Note: the PDK is modified. The flow below ran on ASAP7 with modified .lib files, in which the cells' delays, pin capacitances and power were randomly rescaled. The results are therefore not those of the original ASAP7. The other PDK files (.lef, .gds, wire RC) are unchanged.

<file path="config.mk">
export PLATFORM = asap7
export DESIGN_NAME = fifo_deq_serializer
export DESIGN_NICKNAME = d
export VERILOG_FILES = /design/src/rtl/fifo_deq_serializer.sv
export SDC_FILE = /design/constraint.sdc
export NUM_CORES = 1
export LEC_CHECK = 0
export ABC_AREA = 0
export BC_NLDM_LIB_FILES = /design/modified/asap7sc7p5t_AO_RVT_FF_nldm_211120.lib /design/modified/asap7sc7p5t_INVBUF_RVT_FF_nldm_220122.lib /design/modified/asap7sc7p5t_OA_RVT_FF_nldm_211120.lib /design/modified/asap7sc7p5t_SIMPLE_RVT_FF_nldm_211120.lib /design/modified/asap7sc7p5t_SEQ_RVT_FF_nldm_220123.lib
export BUFFER_PORTS_ARGS = -buffer_cell BUFx2_ASAP7_75t_R
export CAP_MARGIN = 0
export CORE_UTILIZATION = 30
export CORNER = BC
export CTS_CLUSTER_DIAMETER = 40
export DETAILED_ROUTE_END_ITERATION = 12
export PLACE_DENSITY_LB_ADDON = 0.2
export SLEW_MARGIN = 30
export SYNTH_ARGS = -nofsm -noshare
export SYNTH_HDL_FRONTEND = slang
export SYNTH_SLANG_ARGS = --single-unit
</file>
<file path="constraint.sdc">
# times in ps, capacitances in fF
create_clock -name clk -period 396 [get_ports clk]
set_input_delay 39.6 -clock clk [delete_from_list [all_inputs] [get_ports clk]]
set_output_delay 39.6 -clock clk [all_outputs]
set_load 2 [all_outputs]
</file>
<file path="src/rtl/fifo_deq_serializer.sv">
// Drains a first/deq style FIFO head and emits each wide word as a sequence of
// narrower beats (LSB first) on an enq-style ENA/RDY downstream interface.
module fifo_deq_serializer #(
   parameter int width      = 32,
   parameter int beat_width = 8
) (
   input  logic                  clk,
   input  logic                  rst_n,
   input  logic [width-1:0]      in_first,
   input  logic                  in_first_rdy,
   output logic                  in_deq_ena,
   input  logic                  in_deq_rdy,
   output logic                  out_enq_ena,
   output logic [beat_width-1:0] out_enq_v,
   output logic                  out_enq_last,
   input  logic                  out_enq_rdy,
   output logic                  busy
);

   localparam int ratio = width / beat_width;
   localparam int cw    = (ratio > 1) ? $clog2(ratio) : 1;
   localparam logic [cw-1:0] last_cnt = cw'(ratio - 1);

   logic [width-1:0] shreg;
   logic [cw-1:0]    cnt;
   logic             valid;
   logic             last_fire;

   assign out_enq_v    = shreg[beat_width-1:0];
   assign out_enq_last = (cnt == last_cnt);
   assign busy         = valid;
   assign out_enq_ena  = valid && out_enq_rdy;
   assign last_fire    = out_enq_ena && out_enq_last;
   // A new word may be popped on the same edge the previous word's last beat leaves.
   assign in_deq_ena   = in_first_rdy && in_deq_rdy && (!valid || last_fire);

   always_ff @(posedge clk or negedge rst_n) begin
      if (!rst_n) begin
         shreg <= '0;
         cnt   <= '0;
         valid <= 1'b0;
      end else if (in_deq_ena) begin
         shreg <= in_first;
         cnt   <= '0;
         valid <= 1'b1;
      end else if (out_enq_ena) begin
         if (!out_enq_last) begin
            shreg <= shreg >> beat_width;
            cnt   <= cnt + cw'(1);
         end else begin
            valid <= 1'b0;
            cnt   <= '0;
         end
      end
   end

endmodule

</file>
<file path="asap7_excerpts/config.mk">
# From asap7/config.mk (excerpt)
# A value set with ?= is a default, which the design's own settings replace.
export DONT_USE_CELLS          = *x1p*_ASAP7* *xp*_ASAP7*
export DONT_USE_CELLS          += SDF* ICG*
export IO_PLACER_H             ?= M4
export IO_PLACER_V             ?= M5
export MIN_ROUTING_LAYER       ?= M2
export MIN_CLK_ROUTING_LAYER   ?= M4
export MAX_ROUTING_LAYER       ?= M7
</file>
<file path="asap7_excerpts/tech.lef">
# From asap7/lef/asap7_tech_1x_201209.lef (excerpt)
LAYER M2
  TYPE ROUTING ;
  DIRECTION HORIZONTAL ;
  WIDTH 0.018 ;
  PITCH 0.045 0.036 ;
END M2
LAYER M3
  TYPE ROUTING ;
  DIRECTION VERTICAL ;
  PITCH 0.036 ;
  WIDTH 0.018 ;
END M3
LAYER M4
  TYPE ROUTING ;
  DIRECTION HORIZONTAL ;
  PITCH 0.048 ;
  WIDTH 0.024 ;
END M4
LAYER M5
  TYPE ROUTING ;
  DIRECTION VERTICAL ;
  PITCH 0.048 ;
  WIDTH 0.024 ;
END M5
LAYER M6
  TYPE ROUTING ;
  DIRECTION HORIZONTAL ;
  PITCH 0.064 ;
  WIDTH 0.032 ;
END M6
LAYER M7
  TYPE ROUTING ;
  DIRECTION VERTICAL ;
  PITCH 0.064 ;
  WIDTH 0.032 ;
  TYPE ROUTING ;
  DIRECTION VERTICAL ;
END M7
# From asap7/lef/asap7sc7p5t_28_R_1x_220121a.lef (excerpt)
SITE asap7sc7p5t
  CLASS CORE ;
  SIZE 0.054 BY 0.270 ;
END asap7sc7p5t
</file>
<file path="asap7_excerpts/setRC.tcl">
# From asap7/setRC.tcl (excerpt)
# kohm/um and fF/um, for estimates until the routed wires are extracted.
set_layer_rc -layer M2 -resistance 4.62311E-02 -capacitance 1.84542E-01
set_layer_rc -layer M3 -resistance 3.63251E-02 -capacitance 1.53955E-01
set_layer_rc -layer M4 -resistance 2.03083E-02 -capacitance 1.89434E-01
set_layer_rc -layer M5 -resistance 1.93005E-02 -capacitance 1.71593E-01
set_layer_rc -layer M6 -resistance 1.18619E-02 -capacitance 1.76146E-01
set_layer_rc -layer M7 -resistance 1.25311E-02 -capacitance 1.47030E-01
set_wire_rc -signal -resistance 3.23151E-02 -capacitance 1.73323E-01
set_wire_rc -clock -resistance 5.13971E-02 -capacitance 1.44549E-01
</file>
<file path="asap7_excerpts/modified/cells.lib">
/* Modified .lib (not the original ASAP7 values) */
/* Excerpt of the modified library that the flow read. It holds, for a selection of cell families,
   the type with the most total area after synthesis of the first run. Some cells of the worst setup
   path after synthesis of the first run are included. Delay tables are given for some arcs of that
   path, cut to the rows and columns near its slews and loads. The other tables are samples, cut to
   their first index points. All files have the units and conditions of the first. Everything else
   is left out. */
/* /design/modified/asap7sc7p5t_AO_RVT_FF_nldm_211120.lib (modified) */
library (asap7sc7p5t_AO_RVT_FF_nldm_211120) {
  delay_model : table_lookup;
  capacitive_load_unit (1,ff);
  leakage_power_unit : "1pW";
  time_unit : "1ps";
  voltage_unit : "1V";
  input_threshold_pct_fall : 50;
  input_threshold_pct_rise : 50;
  nom_voltage : 0.77;
  output_threshold_pct_fall : 50;
  output_threshold_pct_rise : 50;
  slew_lower_threshold_pct_fall : 10;
  slew_lower_threshold_pct_rise : 10;
  slew_upper_threshold_pct_fall : 90;
  slew_upper_threshold_pct_rise : 90;
  lu_table_template (delay_template_7x7_x1) {
    variable_1 : input_net_transition;
    variable_2 : total_output_net_capacitance;
  }
  power_lut_template (power_template_7x7_x1) {
    variable_1 : input_transition_time;
    variable_2 : total_output_net_capacitance;
  }
  cell (AO21x2_ASAP7_75t_R) {
    area : 0.10206;
    pin (Y) {
      direction : output;
      function : "(A1 * A2) + (B)";
      timing () {
        related_pin : "A2";
        timing_sense : positive_unate;
        timing_type : combinational;
        cell_rise (delay_template_7x7_x1) {
          index_1 ("5, 10, 20");
          index_2 ("2.88, 5.76");
          values ( \
            "25.3496, 31.62", \
            "27.4599, 33.7656", \
            "31.2453, 37.5221" \
          );
        }
      }
    }
    pin (A1) {
      direction : input;
      capacitance : 0.508101;
    }
    pin (A2) {
      direction : input;
      capacitance : 0.521158;
    }
    pin (B) {
      direction : input;
      capacitance : 0.521365;
    }
  }
  cell (AOI21x1_ASAP7_75t_R) {
    area : 0.11664;
    leakage_power () {
      value : 108.262;
    }
    pin (Y) {
      direction : output;
      function : "(!A1 * !B) + (!A2 * !B)";
      internal_power () {
        related_pin : "B";
        when : "(!A1 * !A2)";
        rise_power (power_template_7x7_x1) {
          index_1 ("5, 10, 20");
          index_2 ("0.36, 0.72, 1.44");
          values ( \
            "0.302064, 0.306511, 0.311133", \
            "0.296981, 0.299448, 0.3038", \
            "0.300928, 0.301811, 0.303395" \
          );
        }
      }
    }
    pin (A1) {
      direction : input;
      capacitance : 1.01663;
    }
    pin (A2) {
      direction : input;
      capacitance : 0.893611;
    }
    pin (B) {
      direction : input;
      capacitance : 1.01813;
    }
  }
}
/* /design/modified/asap7sc7p5t_INVBUF_RVT_FF_nldm_220122.lib (modified) */
library (asap7sc7p5t_INVBUF_RVT_FF_nldm_211120) {
  lu_table_template (delay_template_7x7_x1) {
    variable_1 : input_net_transition;
    variable_2 : total_output_net_capacitance;
  }
  cell (BUFx2_ASAP7_75t_R) {
    area : 0.0729;
    leakage_power () {
      value : 76.5412;
    }
    pin (Y) {
      direction : output;
      function : "A";
    }
    pin (A) {
      direction : input;
      capacitance : 0.502027;
    }
  }
  cell (BUFx3_ASAP7_75t_R) {
    area : 0.08748;
    pin (Y) {
      direction : output;
      function : "A";
      timing () {
        related_pin : "A";
        timing_sense : positive_unate;
        timing_type : combinational;
        cell_fall (delay_template_7x7_x1) {
          index_1 ("5, 10, 20, 40, 80");
          index_2 ("2.88, 5.76");
          values ( \
            "19.9893, 23.928", \
            "22.3312, 26.2601", \
            "26.7979, 30.7342", \
            "33.6306, 37.7415", \
            "43.2078, 47.5528" \
          );
        }
      }
    }
    pin (A) {
      direction : input;
      capacitance : 0.603356;
    }
  }
  cell (INVx1_ASAP7_75t_R) {
    area : 0.04374;
    leakage_power () {
      value : 42.0749;
    }
    pin (Y) {
      direction : output;
      function : "!A";
      timing () {
        related_pin : "A";
        timing_sense : negative_unate;
        timing_type : combinational;
        cell_rise (delay_template_7x7_x1) {
          index_1 ("10, 20");
          index_2 ("1.44, 2.88, 5.76");
          values ( \
            "13.0709, 18.7564, 30.0798", \
            "17.2164, 23.9507, 35.2801" \
          );
        }
      }
    }
    pin (A) {
      direction : input;
      capacitance : 0.512787;
    }
  }
  cell (INVx5_ASAP7_75t_R) {
    area : 0.10206;
    pin (Y) {
      direction : output;
      function : "!A";
      timing () {
        related_pin : "A";
        timing_sense : negative_unate;
        timing_type : combinational;
        cell_rise (delay_template_7x7_x1) {
          index_1 ("10, 20");
          index_2 ("2.88, 5.76");
          values ( \
            "8.86574, 11.7906", \
            "11.5675, 15.4595" \
          );
        }
      }
    }
    pin (A) {
      direction : input;
      capacitance : 2.42131;
    }
  }
}
/* /design/modified/asap7sc7p5t_OA_RVT_FF_nldm_211120.lib (modified) */
library (asap7sc7p5t_OA_RVT_FF_nldm_211120) {
  lu_table_template (delay_template_7x7_x1) {
    variable_1 : input_net_transition;
    variable_2 : total_output_net_capacitance;
  }
  cell (OA21x2_ASAP7_75t_R) {
    area : 0.10206;
    leakage_power () {
      value : 209.556;
    }
    pin (Y) {
      direction : output;
      function : "(A1 * B) + (A2 * B)";
      timing () {
        related_pin : "A1";
        timing_sense : positive_unate;
        timing_type : combinational;
        cell_rise (delay_template_7x7_x1) {
          index_1 ("5, 10, 20");
          index_2 ("1.44, 2.88, 5.76");
          values ( \
            "31.2446, 36.2999, 44.9593", \
            "34.1641, 39.2206, 47.8732", \
            "39.7616, 44.766, 53.401" \
          );
        }
      }
    }
    pin (A1) {
      direction : input;
      capacitance : 0.408116;
    }
    pin (A2) {
      direction : input;
      capacitance : 0.428003;
    }
    pin (B) {
      direction : input;
      capacitance : 0.419972;
    }
  }
}
/* /design/modified/asap7sc7p5t_SIMPLE_RVT_FF_nldm_211120.lib (modified) */
library (asap7sc7p5t_SIMPLE_RVT_FF_nldm_250407) {
  lu_table_template (delay_template_7x7) {
    variable_1 : input_net_transition;
    variable_2 : total_output_net_capacitance;
  }
  power_lut_template (power_template_7x7) {
    variable_1 : input_transition_time;
    variable_2 : total_output_net_capacitance;
  }
  cell (AND4x1_ASAP7_75t_R) {
    area : 0.10206;
    cell_leakage_power : 110.745;
    leakage_power () {
      value : 110.745;
    }
    pin (Y) {
      direction : output;
      function : "(A * B * C * D)";
      timing () {
        related_pin : "A";
        timing_sense : positive_unate;
        timing_type : combinational;
        cell_rise (delay_template_7x7) {
          index_1 ("5, 10, 20");
          index_2 ("0.72, 1.44, 2.88");
          values ( \
            "25.6963, 29.5915, 36.1301", \
            "27.2591, 31.1525, 37.6747", \
            "30.7572, 34.6329, 41.1354" \
          );
        }
      }
      internal_power () {
        related_pin : "D";
        rise_power (power_template_7x7) {
          index_1 ("5, 10");
          index_2 ("0.72, 1.44, 2.88");
          values ( \
            "0.440815, 0.449165, 0.462942", \
            "0.429485, 0.437676, 0.450897" \
          );
        }
      }
    }
    pin (A) {
      direction : input;
      capacitance : 0.664166;
    }
    pin (B) {
      direction : input;
      capacitance : 0.619998;
    }
    pin (C) {
      direction : input;
      capacitance : 0.618232;
    }
    pin (D) {
      direction : input;
      capacitance : 0.636357;
    }
  }
  cell (NAND2x1_ASAP7_75t_R) {
    area : 0.08748;
    cell_leakage_power : 64.2601;
    leakage_power () {
      value : 64.2601;
    }
    pin (Y) {
      direction : output;
      function : "(!A) + (!B)";
      timing () {
        related_pin : "B";
        timing_sense : negative_unate;
        timing_type : combinational;
        cell_fall (delay_template_7x7) {
          index_1 ("20, 40");
          index_2 ("1.44, 2.88, 5.76");
          values ( \
            "12.6475, 17.5562, 25.3686", \
            "15.5929, 22.0859, 32.2181" \
          );
        }
      }
    }
    pin (A) {
      direction : input;
      capacitance : 0.733706;
    }
    pin (B) {
      direction : input;
      capacitance : 0.734774;
    }
  }
  cell (OR2x2_ASAP7_75t_R) {
    area : 0.08748;
    pin (Y) {
      direction : output;
      function : "(A) + (B)";
      timing () {
        related_pin : "B";
        timing_sense : positive_unate;
        timing_type : combinational;
        cell_fall (delay_template_7x7) {
          index_1 ("10, 20, 40");
          index_2 ("1.44, 2.88, 5.76");
          values ( \
            "28.3451, 32.2677, 38.827", \
            "33.1918, 37.0925, 43.6669", \
            "40.5693, 44.6122, 51.3072" \
          );
        }
      }
    }
    pin (A) {
      direction : input;
      capacitance : 0.430589;
    }
    pin (B) {
      direction : input;
      capacitance : 0.429032;
    }
  }
  cell (OR3x2_ASAP7_75t_R) {
    area : 0.10206;
    cell_leakage_power : 209.772;
    leakage_power () {
      value : 209.772;
    }
    pin (Y) {
      direction : output;
      function : "(A) + (B) + (C)";
    }
    pin (A) {
      direction : input;
      capacitance : 0.490928;
    }
    pin (B) {
      direction : input;
      capacitance : 0.45985;
    }
    pin (C) {
      direction : input;
      capacitance : 0.482556;
    }
  }
  cell (TIEHIx1_ASAP7_75t_R) {
    area : 0.04374;
    cell_leakage_power : 0.752416;
    leakage_power () {
      value : 0.752416;
    }
    pin (H) {
      direction : output;
      function : "1";
    }
  }
  cell (XNOR2x2_ASAP7_75t_R) {
    area : 0.16038;
    cell_leakage_power : 280.944;
    leakage_power () {
      value : 280.944;
    }
    pin (Y) {
      direction : output;
      function : "(A * B) + (!A * !B)";
      timing () {
        related_pin : "A";
        timing_sense : non_unate;
        timing_type : combinational;
        cell_rise (delay_template_7x7) {
          index_1 ("5, 10");
          index_2 ("1.44, 2.88");
          values ( \
            "24.675, 27.3732", \
            "26.0499, 28.7546" \
          );
        }
      }
    }
    pin (A) {
      direction : input;
      capacitance : 0.974016;
    }
    pin (B) {
      direction : input;
      capacitance : 0.912906;
    }
  }
}
/* /design/modified/asap7sc7p5t_SEQ_RVT_FF_nldm_220123.lib (modified) */
library (asap7sc7p5t_SEQ_RVT_FF_nldm_220123) {
  lu_table_template (delay_template_7x7) {
    variable_1 : input_net_transition;
    variable_2 : total_output_net_capacitance;
  }
  power_lut_template (passive_power_template_7x1) {
    variable_1 : input_transition_time;
  }
  cell (DFFASRHQNx1_ASAP7_75t_R) {
    area : 0.37908;
    leakage_power () {
      value : 171.604;
    }
    pin (QN) {
      direction : output;
      function : "IQN";
      timing () {
        related_pin : "CLK";
        timing_sense : non_unate;
        timing_type : rising_edge;
        cell_fall (delay_template_7x7) {
          index_1 ("5, 10");
          index_2 ("1.44, 2.88, 5.76");
          values ( \
            "61.8743, 71.5376, 86.2765", \
            "64.2262, 73.8906, 88.6251" \
          );
        }
      }
    }
    pin (CLK) {
      direction : input;
      capacitance : 0.337112;
      internal_power () {
        when : "(!D * !RESETN * !SETN * !QN)";
        rise_power (passive_power_template_7x1) {
          index_1 ("5, 10");
          values ( \
            "0.32781, 0.323067" \
          );
        }
      }
    }
    pin (D) {
      direction : input;
      capacitance : 0.417697;
    }
    pin (RESETN) {
      direction : input;
      capacitance : 0.537949;
    }
    pin (SETN) {
      direction : input;
      capacitance : 0.780188;
    }
    ff (IQN,IQNN) {
      clear : "!SETN";
      clocked_on : "CLK";
      next_state : "!D";
      preset : "!RESETN";
    }
  }
}
</file>
(results with the modified .lib)
The excerpt's cells in the synthesized netlist of the first run.
Instances and area: DFFASRHQNx1 (number 35, area of all instances 13.268 sq um); AOI21x1 (number 24, area of all instances 2.799 sq um); AND4x1 (number 24, area of all instances 2.449 sq um); BUFx2 (number 22, area of all instances 1.604 sq um); INVx1 (number 21, area of all instances 0.919 sq um); OA21x2 (number 8, area of all instances 0.816 sq um); BUFx3 (number 6, area of all instances 0.525 sq um); NAND2x1 (number 2, area of all instances 0.175 sq um); XNOR2x2 (number 1, area of all instances 0.160 sq um); AO21x2 (number 1, area of all instances 0.102 sq um); INVx5 (number 1, area of all instances 0.102 sq um); OR3x2 (number 1, area of all instances 0.102 sq um); OR2x2 (number 1, area of all instances 0.087 sq um); TIEHIx1 (number 1, area of all instances 0.044 sq um); types not in the excerpt (7) (number 71, area of all instances 6.969 sq um); total (number 219, area of all instances 30.122 sq um).

Cell delays on the worst setup path before layout of the first run. OpenSTA, ideal clock, no wires.

Path kind: flip-flop to output port. Launch clock arrival: 0.0 ps.

Arcs: DFFASRHQNx1 (arc CLK->QN, edges rise->fall, slew at the input 0.0 ps, fanout 3, load 1.92 fF, cell delay 62.7 ps, output arrival 62.7 ps); OR2x2 (arc B->Y, edges fall->fall, slew at the input 33.1 ps, fanout 1, load 1.16 fF, cell delay 37.2 ps, output arrival 99.9 ps); BUFx6f (arc A->Y, edges fall->fall, slew at the input 12.9 ps, fanout 7, load 5.92 fF, cell delay 23.1 ps, output arrival 123.1 ps); INVx5 (arc A->Y, edges fall->rise, slew at the input 12.4 ps, fanout 3, load 2.99 fF, cell delay 9.6 ps, output arrival 132.7 ps); AO21x2 (arc A2->Y, edges rise->rise, slew at the input 10.9 ps, fanout 7, load 3.46 fF, cell delay 29.1 ps, output arrival 161.8 ps); NAND2x1 (arc B->Y, edges rise->fall, slew at the input 21.2 ps, fanout 6, load 2.74 fF, cell delay 17.4 ps, output arrival 179.1 ps); BUFx3 (arc A->Y, edges fall->fall, slew at the input 23.0 ps, fanout 10, load 5.00 fF, cell delay 30.7 ps, output arrival 209.9 ps); BUFx3 (arc A->Y, edges fall->fall, slew at the input 17.3 ps, fanout 10, load 5.03 fF, cell delay 28.5 ps, output arrival 238.4 ps); INVx1 (arc A->Y, edges fall->rise, slew at the input 17.1 ps, fanout 1, load 2.00 fF, cell delay 18.5 ps, output arrival 256.9 ps).

Arrival: 256.9 ps. Data required time: 356.4 ps. Setup slack: 99.5 ps.

(results with the modified .lib)
==> results of run 1 <==
what timing repair did:
item / 4_1_cts / 5_1_grt
setup buffers: 0 / 0
hold buffers: 1 / 0
hold endpoints to repair: 35 / 0
synthesized netlist by cell type:
| cell | count |
|---|---|
| BUFx3 | 6 |
| AO32x1 | 8 |
| DFFASRHQNx1 | 35 |
| OA21x2 | 8 |
| AND2x2 | 2 |
| BUFx4f | 1 |
| AND4x1 | 24 |
| AOI211x1 | 1 |
| TIEHIx1 | 1 |
| XNOR2x2 | 1 |
| OR2x2 | 1 |
| AO21x2 | 1 |
| AO21x1 | 26 |
| BUFx2 | 22 |
| INVx1 | 21 |
| AND3x1 | 26 |
| INVx5 | 1 |
| BUFx6f | 7 |
| OR3x2 | 1 |
| AOI21x1 | 24 |
| NAND2x1 | 2 |
critical path, cell delays in order (launching register included):
cell	delay, ps
DFFASRHQNx1	74
OR2x2	39
INVx5	9
AO21x2	27
NAND2x1	35
BUFx6f	37
INVx1	10
BUFx2	24
layer usage:
layer  up-vias  wire length, um  track usage
M3         105              296        0.104
M6           0                0            0
M5           0               20       0.0149
M2        1176              281        0.133
M7           -                0            0
M4          23               63       0.0285
M1         846                -            -
per-stage QoR:
step / std cells / hold WS (ps) / utilization / power (uW) / worst slack (ps)
after global routing: 354 / 4.50 / 0.364 / 710 / 32.7
final: 354 / 8.52 / 0.364 / 678 / 47.7
after global placement: 345 / 58.7 / 0.357 / 623 / 82.7
after detailed placement: 345 / 58.9 / 0.357 / 627 / 79.9
after CTS: 354 / 7.25 / 0.364 / 685 / 45.6
after floorplan: 253 / 13.7 / - / 616 / 99.5
cells by family after synthesis:
| family | after synthesis |
|---|---|
| AOI/OAI and AO/OA | 68 |
| other | 1 |
| DFF | 35 |
| and+or+nand+nor | 56 |
| buffers and inverters | 58 |
| xor gates and xnor gates | 1 |
layout make-up:
| class | instances | area (sq um) | area share |
|---|---|---|---|
| clock inverters | 2 | 0.131 | 0.00371 |
| flip-flops and latches | 35 | 13.3 | 0.375 |
| clock buffers | 6 | 0.481 | 0.0136 |
| repair buffers | 57 | 4.33 | 0.122 |
| tie cells | 35 | 1.53 | 0.0433 |
| well taps | 72 | 2.10 | 0.0593 |
| multi-input cells | 125 | 12.5 | 0.354 |
| inverters | 22 | 1.02 | 0.0288 |
registers in the layout, summed over array words and instances, names as in the netlist:
register / cells
shreg: 32
cnt: 2
busy: 1
worst min-delay path by stage:
| stage | endpoint | cells past startpoint |
|---|---|---|
| CTS | shreg[31]$_DFFE_PN0P_ | 2 |
| global placement | shreg[1]$_DFFE_PN0P_ | 1 |
| finish | shreg[1]$_DFFE_PN0P_ | 2 |
| global route | shreg[27]$_DFFE_PN0P_ | 2 |
| detailed placement | shreg[1]$_DFFE_PN0P_ | 1 |
| floorplan | busy$_DFFE_PN0P_ | 0 |
power breakdown:
part | total (uW) | switching [uW] | internal [uW]
registers | 279 | 47.9 | 231
clock network | 60.5 | 35.9 | 24.7
logic | 339 | 160 | 179
==> out/metrics.cfg, run 1 <==
[route]
postRouteAntennaNets=0
vias=2150
drt_wl_total_um=661
viasPerCell=6.07
wire_per_inst_um=1.87
drc_errors=0
drt-pass1-iter-count=3
dr.first_iter.drc_count=39

[placement]
place_hpwl_um=455
gp_congestion=0.517
place.port_buffers=48
place_area_sq_um=34.7

[synthesis]
synth_comb_area_leader=compound AO/OA/AOI/OAI gates
synthXorXnorAreaFrac=0.00532
synth_top_cell_by_area=DFFASRHQNx1
ys_seq_elements=35
synthSimpleGateAreaFrac=0.175
synth_area_leaders=DFFASRHQNx1 (44%), AOI21x1 (9.3%), AND4x1 (8.1%), AND3x1 (7.6%), AO21x1 (7.6%)
ys_warn_count=1
yosysSeqAreaShare=0.440
synth.cell_area_sq_um=30.1
synth_top_area_share=0.440
synthDistinctLibCells=21
synthAdderAreaFrac=0
syn_area_per_cell_sq_um=0.138
synthCells=219
synth_compound_area_frac=0.236

[floorplan]
die_h_um=12.0
rows=36
start_util=0.310
die_w_um=12.0
ioPinCount=49
dieArea_sq_um=144
core_area_sq_um=97.1

[finish]
most-common-layout-cells=BUFx2 (54), DFFASRHQNx1 (35), TIEHIx1 (35)
num_antenna_cells=0
layout_commonest_cell=BUFx2
syn2layout_area_growth_pct=17.5
filler_cell_count=541
design_area_sq_um=35.4
drive_gt1_frac=0.284
final_nets=318

[sta]
worst_slew_pin_slew_ps=130
final.period_utilization=0.880
hold_violations=0
maxSlewHeadroom=0.593
slew_violations=0
fin_tns_setup_ps=0
rsz0062_at_grt=no
layout_min_cycle_time_ps=348
finalSetupViolCount=0
max_freq_mhz=2870
skew_ps=3.69

[cts]
htreeDepth=2
cts_buffers=5
clk_latency_ps=53
cts_resized=0
clk_pin_slew_worst_paths_ps=27
clockBufferDepth=2
cts_tree=built
cts_sinks=35
root_buffer=BUFx2

[power]
powerDensity_nw_per_um2=19200
leakagePower_uw=0.0200
ir_drop_mv=3.64

[setup_path]
cp.arrival_ps=309
crit_start=cnt[1]$_DFFE_PN0P_
required_ps=356
cp-start-kind=flip-flop
path_max_fanout=14
rrSetupSlack_ps=74
rr_worst_depth=6
endpoint=in_deq_ena
crit_type=reg2out
r2r-start=cnt[1]$_DFFE_PN0P_
crit_path_end_kind=output pin
r2r_end=shreg[22]$_DFFE_PN0P_

[status]
outcome=completed

[job]
max-cap-violations=0

[global_route]
grt_pass1_wl_um=1080
grt_util_all_layers=0.0570
grt_pass1_vias=2150
grt_overflow=0
grt_max_degree=36

[hold_path]
min_path_type=in2async

Power figures use the tool's default switching activity.
==> run 2, diff against run 1 <==
BUFFER_PORTS_ARGS = not set   (was -buffer_cell BUFx2_ASAP7_75t_R)
CAP_MARGIN = not set   (was 0)
DONT_BUFFER_PORTS = 1   (was not set)
(results with the modified .lib)
==> run 2 against run 1 <==
Effect of this change: non-clock buffer count decreased by 18; via count decreased by 2.2%; register-to-register slack improved by 4 ps; critical path type unchanged; largest power group unchanged; clock power increased by 10%; largest cell class unchanged; final area decreased by 3.5%; highest routed layer unchanged; first-iteration DRC count decreased by 49%; flip-flop and latch count unchanged; sequential share of layout area increased by 1.4 points.
==> out/metrics.cfg, run 2 (same netlist as run 1, synthesis figures left out) <==
[setup_path]
required_ps=356  ; about the same
rr_worst_depth=6  ; unchanged
r2r-start=cnt[1]$_DFFE_PN0P_
cp-start-kind=flip-flop
rrSetupSlack_ps=78  ; +4 ps
crit_type=reg2out
path_max_fanout=17  ; +3
crit_path_end_kind=output pin
cp.arrival_ps=321  ; +12 ps
r2r_end=shreg[9]$_DFFE_PN0P_

[cts]
root_buffer=BUFx2
cts_tree=built
clockBufferDepth=2  ; unchanged
clk_pin_slew_worst_paths_ps=26  ; -2 ps
clk_latency_ps=52  ; about the same
cts.repair_timing.setup_buffer_count=0  ; unchanged
htreeDepth=2  ; unchanged
cts_sinks=35  ; unchanged
cts_buffers=5  ; unchanged

[power]
ir_drop_mv=3.63  ; -0.25%
leakagePower_uw=0.0192  ; -3.9%
power.total_uw=665  ; -2.0%
powerDensity_nw_per_um2=19500  ; +1.5%

[route]
vias=2102  ; -2.2%
wl_m2_um=295  ; +5.0%
drt-pass1-iter-count=4  ; +1
viasPerCell=6.26  ; +3.0%
dr_wl_m4_um=47  ; -25%
wire_per_inst_um=1.96  ; +5.0%
drt_wl_total_um=659  ; -0.30%
drc_errors=0  ; unchanged
dr.first_iter.drc_count=20  ; -49%
postRouteAntennaNets=0  ; unchanged
m3_length_um=292  ; -1.4%

[hold_path]
hp-start=out_enq_rdy
holdPathEnd=cnt[1]$_DFFE_PN0P_
min_path_type=in2reg
hold_path_depth=2

[finish]
multi_input_area_sq_um=12.5  ; unchanged
layout_commonest_cell=BUFx2
largest_reg_flops=32  ; unchanged
seq_area_sq_um=13.3  ; unchanged
final_util=0.352  ; -0.0128
final_nets=300  ; -5.7%
syn2layout_area_growth_pct=13.4
most-common-layout-cells=BUFx2 (40), DFFASRHQNx1 (35), TIEHIx1 (35)
largest-register=shreg
num_antenna_cells=0  ; unchanged
drive_gt1_frac=0.235  ; -0.0488
filler_cell_count=513  ; -5.2%

[floorplan]
start_util=0.310  ; unchanged
rows=36  ; unchanged
core_area_sq_um=97.1  ; unchanged
ioPinCount=49  ; unchanged
dieArea_sq_um=144  ; unchanged
die_h_um=12.0  ; unchanged
die_w_um=12.0  ; unchanged

[sta]
max_freq_mhz=2770  ; -3.4%
worst_slew_pin_slew_ps=130  ; -0.430 ps
slew_violations=0  ; unchanged
skew_ps=3.84  ; +0.148 ps
fin_tns_setup_ps=0  ; unchanged
rsz0062_at_grt=no
hold_violations=0  ; unchanged
layout_min_cycle_time_ps=360  ; +12.1 ps
finalSetupViolCount=0  ; unchanged
hold_slack_ps=5.77  ; -2.76 ps
maxSlewHeadroom=0.594  ; +0.00134
final.period_utilization=0.910  ; +0.0305

[status]
outcome=completed

[global_route]
grt_util_all_layers=0.0566  ; -0.000430
grt_max_degree=36  ; unchanged
grt_pass1_vias=2125  ; -1.2%
grt_overflow=0  ; unchanged
grt_pass1_wl_um=1060  ; -1.5%

[placement]
gp_congestion=0.499  ; -3.4%
place.port_buffers=0  ; -100%
place_hpwl_um=442  ; -2.9%

[job]
max-cap-violations=0  ; unchanged

run 2: repair_timing:
item | 4_1_cts | 5_1_grt
resized for setup | 0 | 0
hold buffers | 34 | 0
endpoints found under the hold margin | 67 | 0
run 2: worst max-delay path: stages, from the launching register on:
cell and delay (ps):
DFFASRHQNx1 75, OR2x2 40, INVx5 11, AO21x2 27, NAND2x1 47, BUFx6f 44
INVx1 20
run 2: area by class of cell:
class,count,area share
clock buffer,8,0.0196
inverter,22,0.0299
multi-input combinational,125,0.367
sequential,35,0.389
tap,72,0.0615
tie,35,0.0448
timing repair buffer,39,0.0888
run 2: worst max-delay path by stage:
stage	startpoint	endpoint	slack, ps	cells after the start
global placement	cnt[1]$_DFFE_PN0P_	shreg[9]$_DFFE_PN0P_	86	6
CTS	cnt[1]$_DFFE_PN0P_	in_deq_ena	34	6
global route	cnt[1]$_DFFE_PN0P_	in_deq_ena	22	6
floorplan	cnt[0]$_DFFE_PN0P_	in_deq_ena	99	8
finish	cnt[1]$_DFFE_PN0P_	in_deq_ena	36	6
detailed placement	cnt[1]$_DFFE_PN0P_	shreg[9]$_DFFE_PN0P_	82	6
run 2: report_power, final:
group	total, uW	switching (uW)	internal [uW]
Clock	66.8	35.1	31.7
Sequential	280	48.4	231
Combinational	318	154	164
Total	665	238	427
run 2: per-stage QoR:
stage | std cells | setup slack [ps] | area, sq um
final | 336 | 35.6 | 34.1
after global routing | 336 | 21.6 | 34.1
after CTS | 336 | 33.7 | 34.1
after detailed placement | 294 | 82.5 | 31.0
after global placement | 294 | 86.2 | 31.0
after floorplan | 253 | 99.5 | 31.6
run 2: per-layer routing:
| layer | share of wire | global-route usage | vias up |
|---|---|---|---|
| M7 | 0 | 0 | - |
| M6 | 0 | 0 | 0 |
| M5 | 0.033 | 0.0163 | 0 |
| M4 | 0.071 | 0.0223 | 23 |
| M3 | 0.44 | 0.103 | 98 |
| M2 | 0.45 | 0.137 | 1171 |
| M1 | - | - | 810 |
==> run 3, diff against run 2 <==
CORE_UTILIZATION = 38   (was 30)
(results with the modified .lib)
==> run 3 against run 2 <==
Effect of this change: wire length down 6.4%; clock skew down 1.2 ps; sequential share of layout area up 0.57 points.
==> out/metrics.cfg, run 3 (same netlist as run 1, synthesis figures left out) <==
[sta]
setup_slack_ps=70.6  ; +35.0 ps
skew_ps=2.60  ; -1.24 ps
worst_slew_pin_slew_ps=118  ; -12.2 ps
max_freq_mhz=3070  ; +11%
maxSlewHeadroom=0.632  ; +0.0382
rsz0062_at_grt=no
finalSetupViolCount=0  ; unchanged
fin_tns_setup_ps=0  ; unchanged
final.period_utilization=0.822  ; -0.0883
layout_min_cycle_time_ps=325  ; -35.0 ps
hold_violations=0  ; unchanged
slew_violations=0  ; unchanged

[hold_path]
hp-start=out_enq_rdy
min_path_type=in2reg

[setup_path]
crit_type=reg2out
cp.arrival_ps=286  ; -35 ps
path_max_fanout=17  ; unchanged
required_ps=356  ; about the same
crit_path_end_kind=output pin
critical_path_buf_inv_count=2  ; -1
crit_start=cnt[0]$_DFFE_PN0P_
cp-start-kind=flip-flop
r2r-start=cnt[0]$_DFFE_PN0P_
cpMaxStageDelayCell=DFFASRHQNx1
path_cells=OR2x2 -> INVx5 -> AO21x2 -> NAND2x1 -> INVx1
cpPeakStageDelay_ps=76  ; about the same
critPathTopFamily=simple AND/OR/NAND/NOR gates

[cts]
cts_sinks=35  ; unchanged
root_buffer=BUFx2
cts_tree=built
cts.repair_timing.setup_buffer_count=0  ; unchanged
cts_buffers=5  ; unchanged
htreeDepth=2  ; unchanged
clk_pin_slew_worst_paths_ps=25  ; about the same
clockBufferDepth=2  ; unchanged
clk_latency_ps=51  ; about the same

[global_route]
m2_usage=0.140  ; +0.00307
grt_util_all_layers=0.0645  ; +0.00788
grt_max_degree=36  ; unchanged
grt_busiest_layer=M2
grt_pass1_wl_um=995  ; -6.5%
grt_pass1_vias=2057  ; -3.2%
grt_util_m3=0.123  ; +0.0206
m4_usage=0.0288  ; +0.00649
grt_overflow=0  ; unchanged

[power]
ir_drop_mv=3.11  ; -14%
p_sw_frac=0.360  ; +0.00260
p_comb_frac=0.490  ; +0.011
powerDensity_nw_per_um2=19200  ; -1.5%
leakagePower_uw=0.0189  ; -1.5%
internal-power_uw=413  ; -3.3%
seq_power_share=0.433  ; +0.012
pwr-share-clk=0.078  ; -0.022
p_switching_uw=232  ; -2.2%

[finish]
final_nets=301  ; +0.33%
largest_reg_flops=32  ; unchanged
syn2layout_area_growth_pct=11.7
largest-register=shreg
filler_cell_count=429  ; -16%
drive_gt1_frac=0.232  ; -0.00291
final_util=0.440  ; +0.0881
most-common-layout-cells=BUFx2 (40), DFFASRHQNx1 (35), TIEHIx1 (35)
multi_input_area_sq_um=12.5  ; unchanged
seq_area_sq_um=13.3  ; unchanged
num_antenna_cells=0  ; unchanged
layout_commonest_cell=BUFx2

[floorplan]
ioPinCount=49  ; unchanged
core_area_sq_um=76.5  ; -21%
die_h_um=10.9  ; -9.3%
die_w_um=10.9  ; -9.3%
dieArea_sq_um=119  ; -18%
start_util=0.394  ; +0.0835
rows=32  ; -11%

[placement]
pre_cts_slack_ps=79.7  ; -2.76 ps
place_hpwl_um=408  ; -7.6%
gp_congestion=0.525  ; +5.1%
place.port_buffers=0  ; unchanged

[status]
outcome=completed

[route]
postRouteAntennaNets=0  ; unchanged
wire_per_inst_um=1.89  ; -3.8%
viasPerCell=6.54  ; +4.6%
drt-pass1-iter-count=2  ; -2
drt_wl_total_um=617  ; -6.4%
drc_errors=0  ; unchanged
vias=2139  ; +1.8%
dr.first_iter.drc_count=54  ; +170%

[job]
max-cap-violations=0  ; unchanged

==> run 3: cell type report <==
class / instances / area share
Tie cell: 35 / 0.0455
Timing Repair Buffer: 40 / 0.0893
Multi-Input combinational cell: 125 / 0.372
Tap cell: 64 / 0.0555
Sequential cell: 35 / 0.394
Inverter: 22 / 0.0303
Clock buffer: 6 / 0.0130
==> run 3: layer usage <==
layer | wire [um] | up-vias
M2 | 252 | 1194
M1 | - | 810
M4 | 48 | 25
M7 | 0 | -
M6 | 0 | 0
M5 | 26 | 0
M3 | 289 | 110
==> run 3: power by group through the flow <==
stage | logic, uW | clock network [uW] | registers [uW]
2_1_floorplan | 340 | 0 | 276
3_3_place_gp | 307 | 0 | 284
3_5_place_dp | 308 | 0 | 284
4_1_cts | 318 | 52.1 | 280
5_1_grt | 335 | 55.3 | 285
6_report | 316 | 50.1 | 279
==> run 3: final timing paths <==
check                                        end  slack [ps]  cells past startpoint
hold reg to reg               cnt[1]$_DFFE_PN0P_          75                      1
min in group asynchronous   shreg[1]$_DFFE_PN0P_          13                      2
max in group asynchronous  shreg[24]$_DFFE_PN0P_         356                      2
setup / recovery                      in_deq_ena          71                      5
setup reg to reg           shreg[14]$_DFFE_PN0P_          76                      6
hold / removal                cnt[1]$_DFFE_PN0P_           5                      2
==> run 3: timing repair <==
| action | CTS | global route |
|---|---|---|
| endpoints found under the setup margin | 0 | 0 |
| resized for setup | 0 | 0 |
| endpoints found under the hold margin | 67 | 0 |
| hold buffers | 34 | 0 |
==> run 3: stage by stage <==
step | hold slack, ps | power, uW | instances | cell area [sq um]
2_1_floorplan | 13.7 | 616 | 253 | 31.6
3_3_place_gp | 14.1 | 591 | 287 | 30.7
3_5_place_dp | 14.1 | 592 | 287 | 30.7
4_1_cts | 1.49 | 649 | 327 | 33.7
5_1_grt | 1.48 | 675 | 327 | 33.7
6_report | 5.02 | 645 | 327 | 33.7
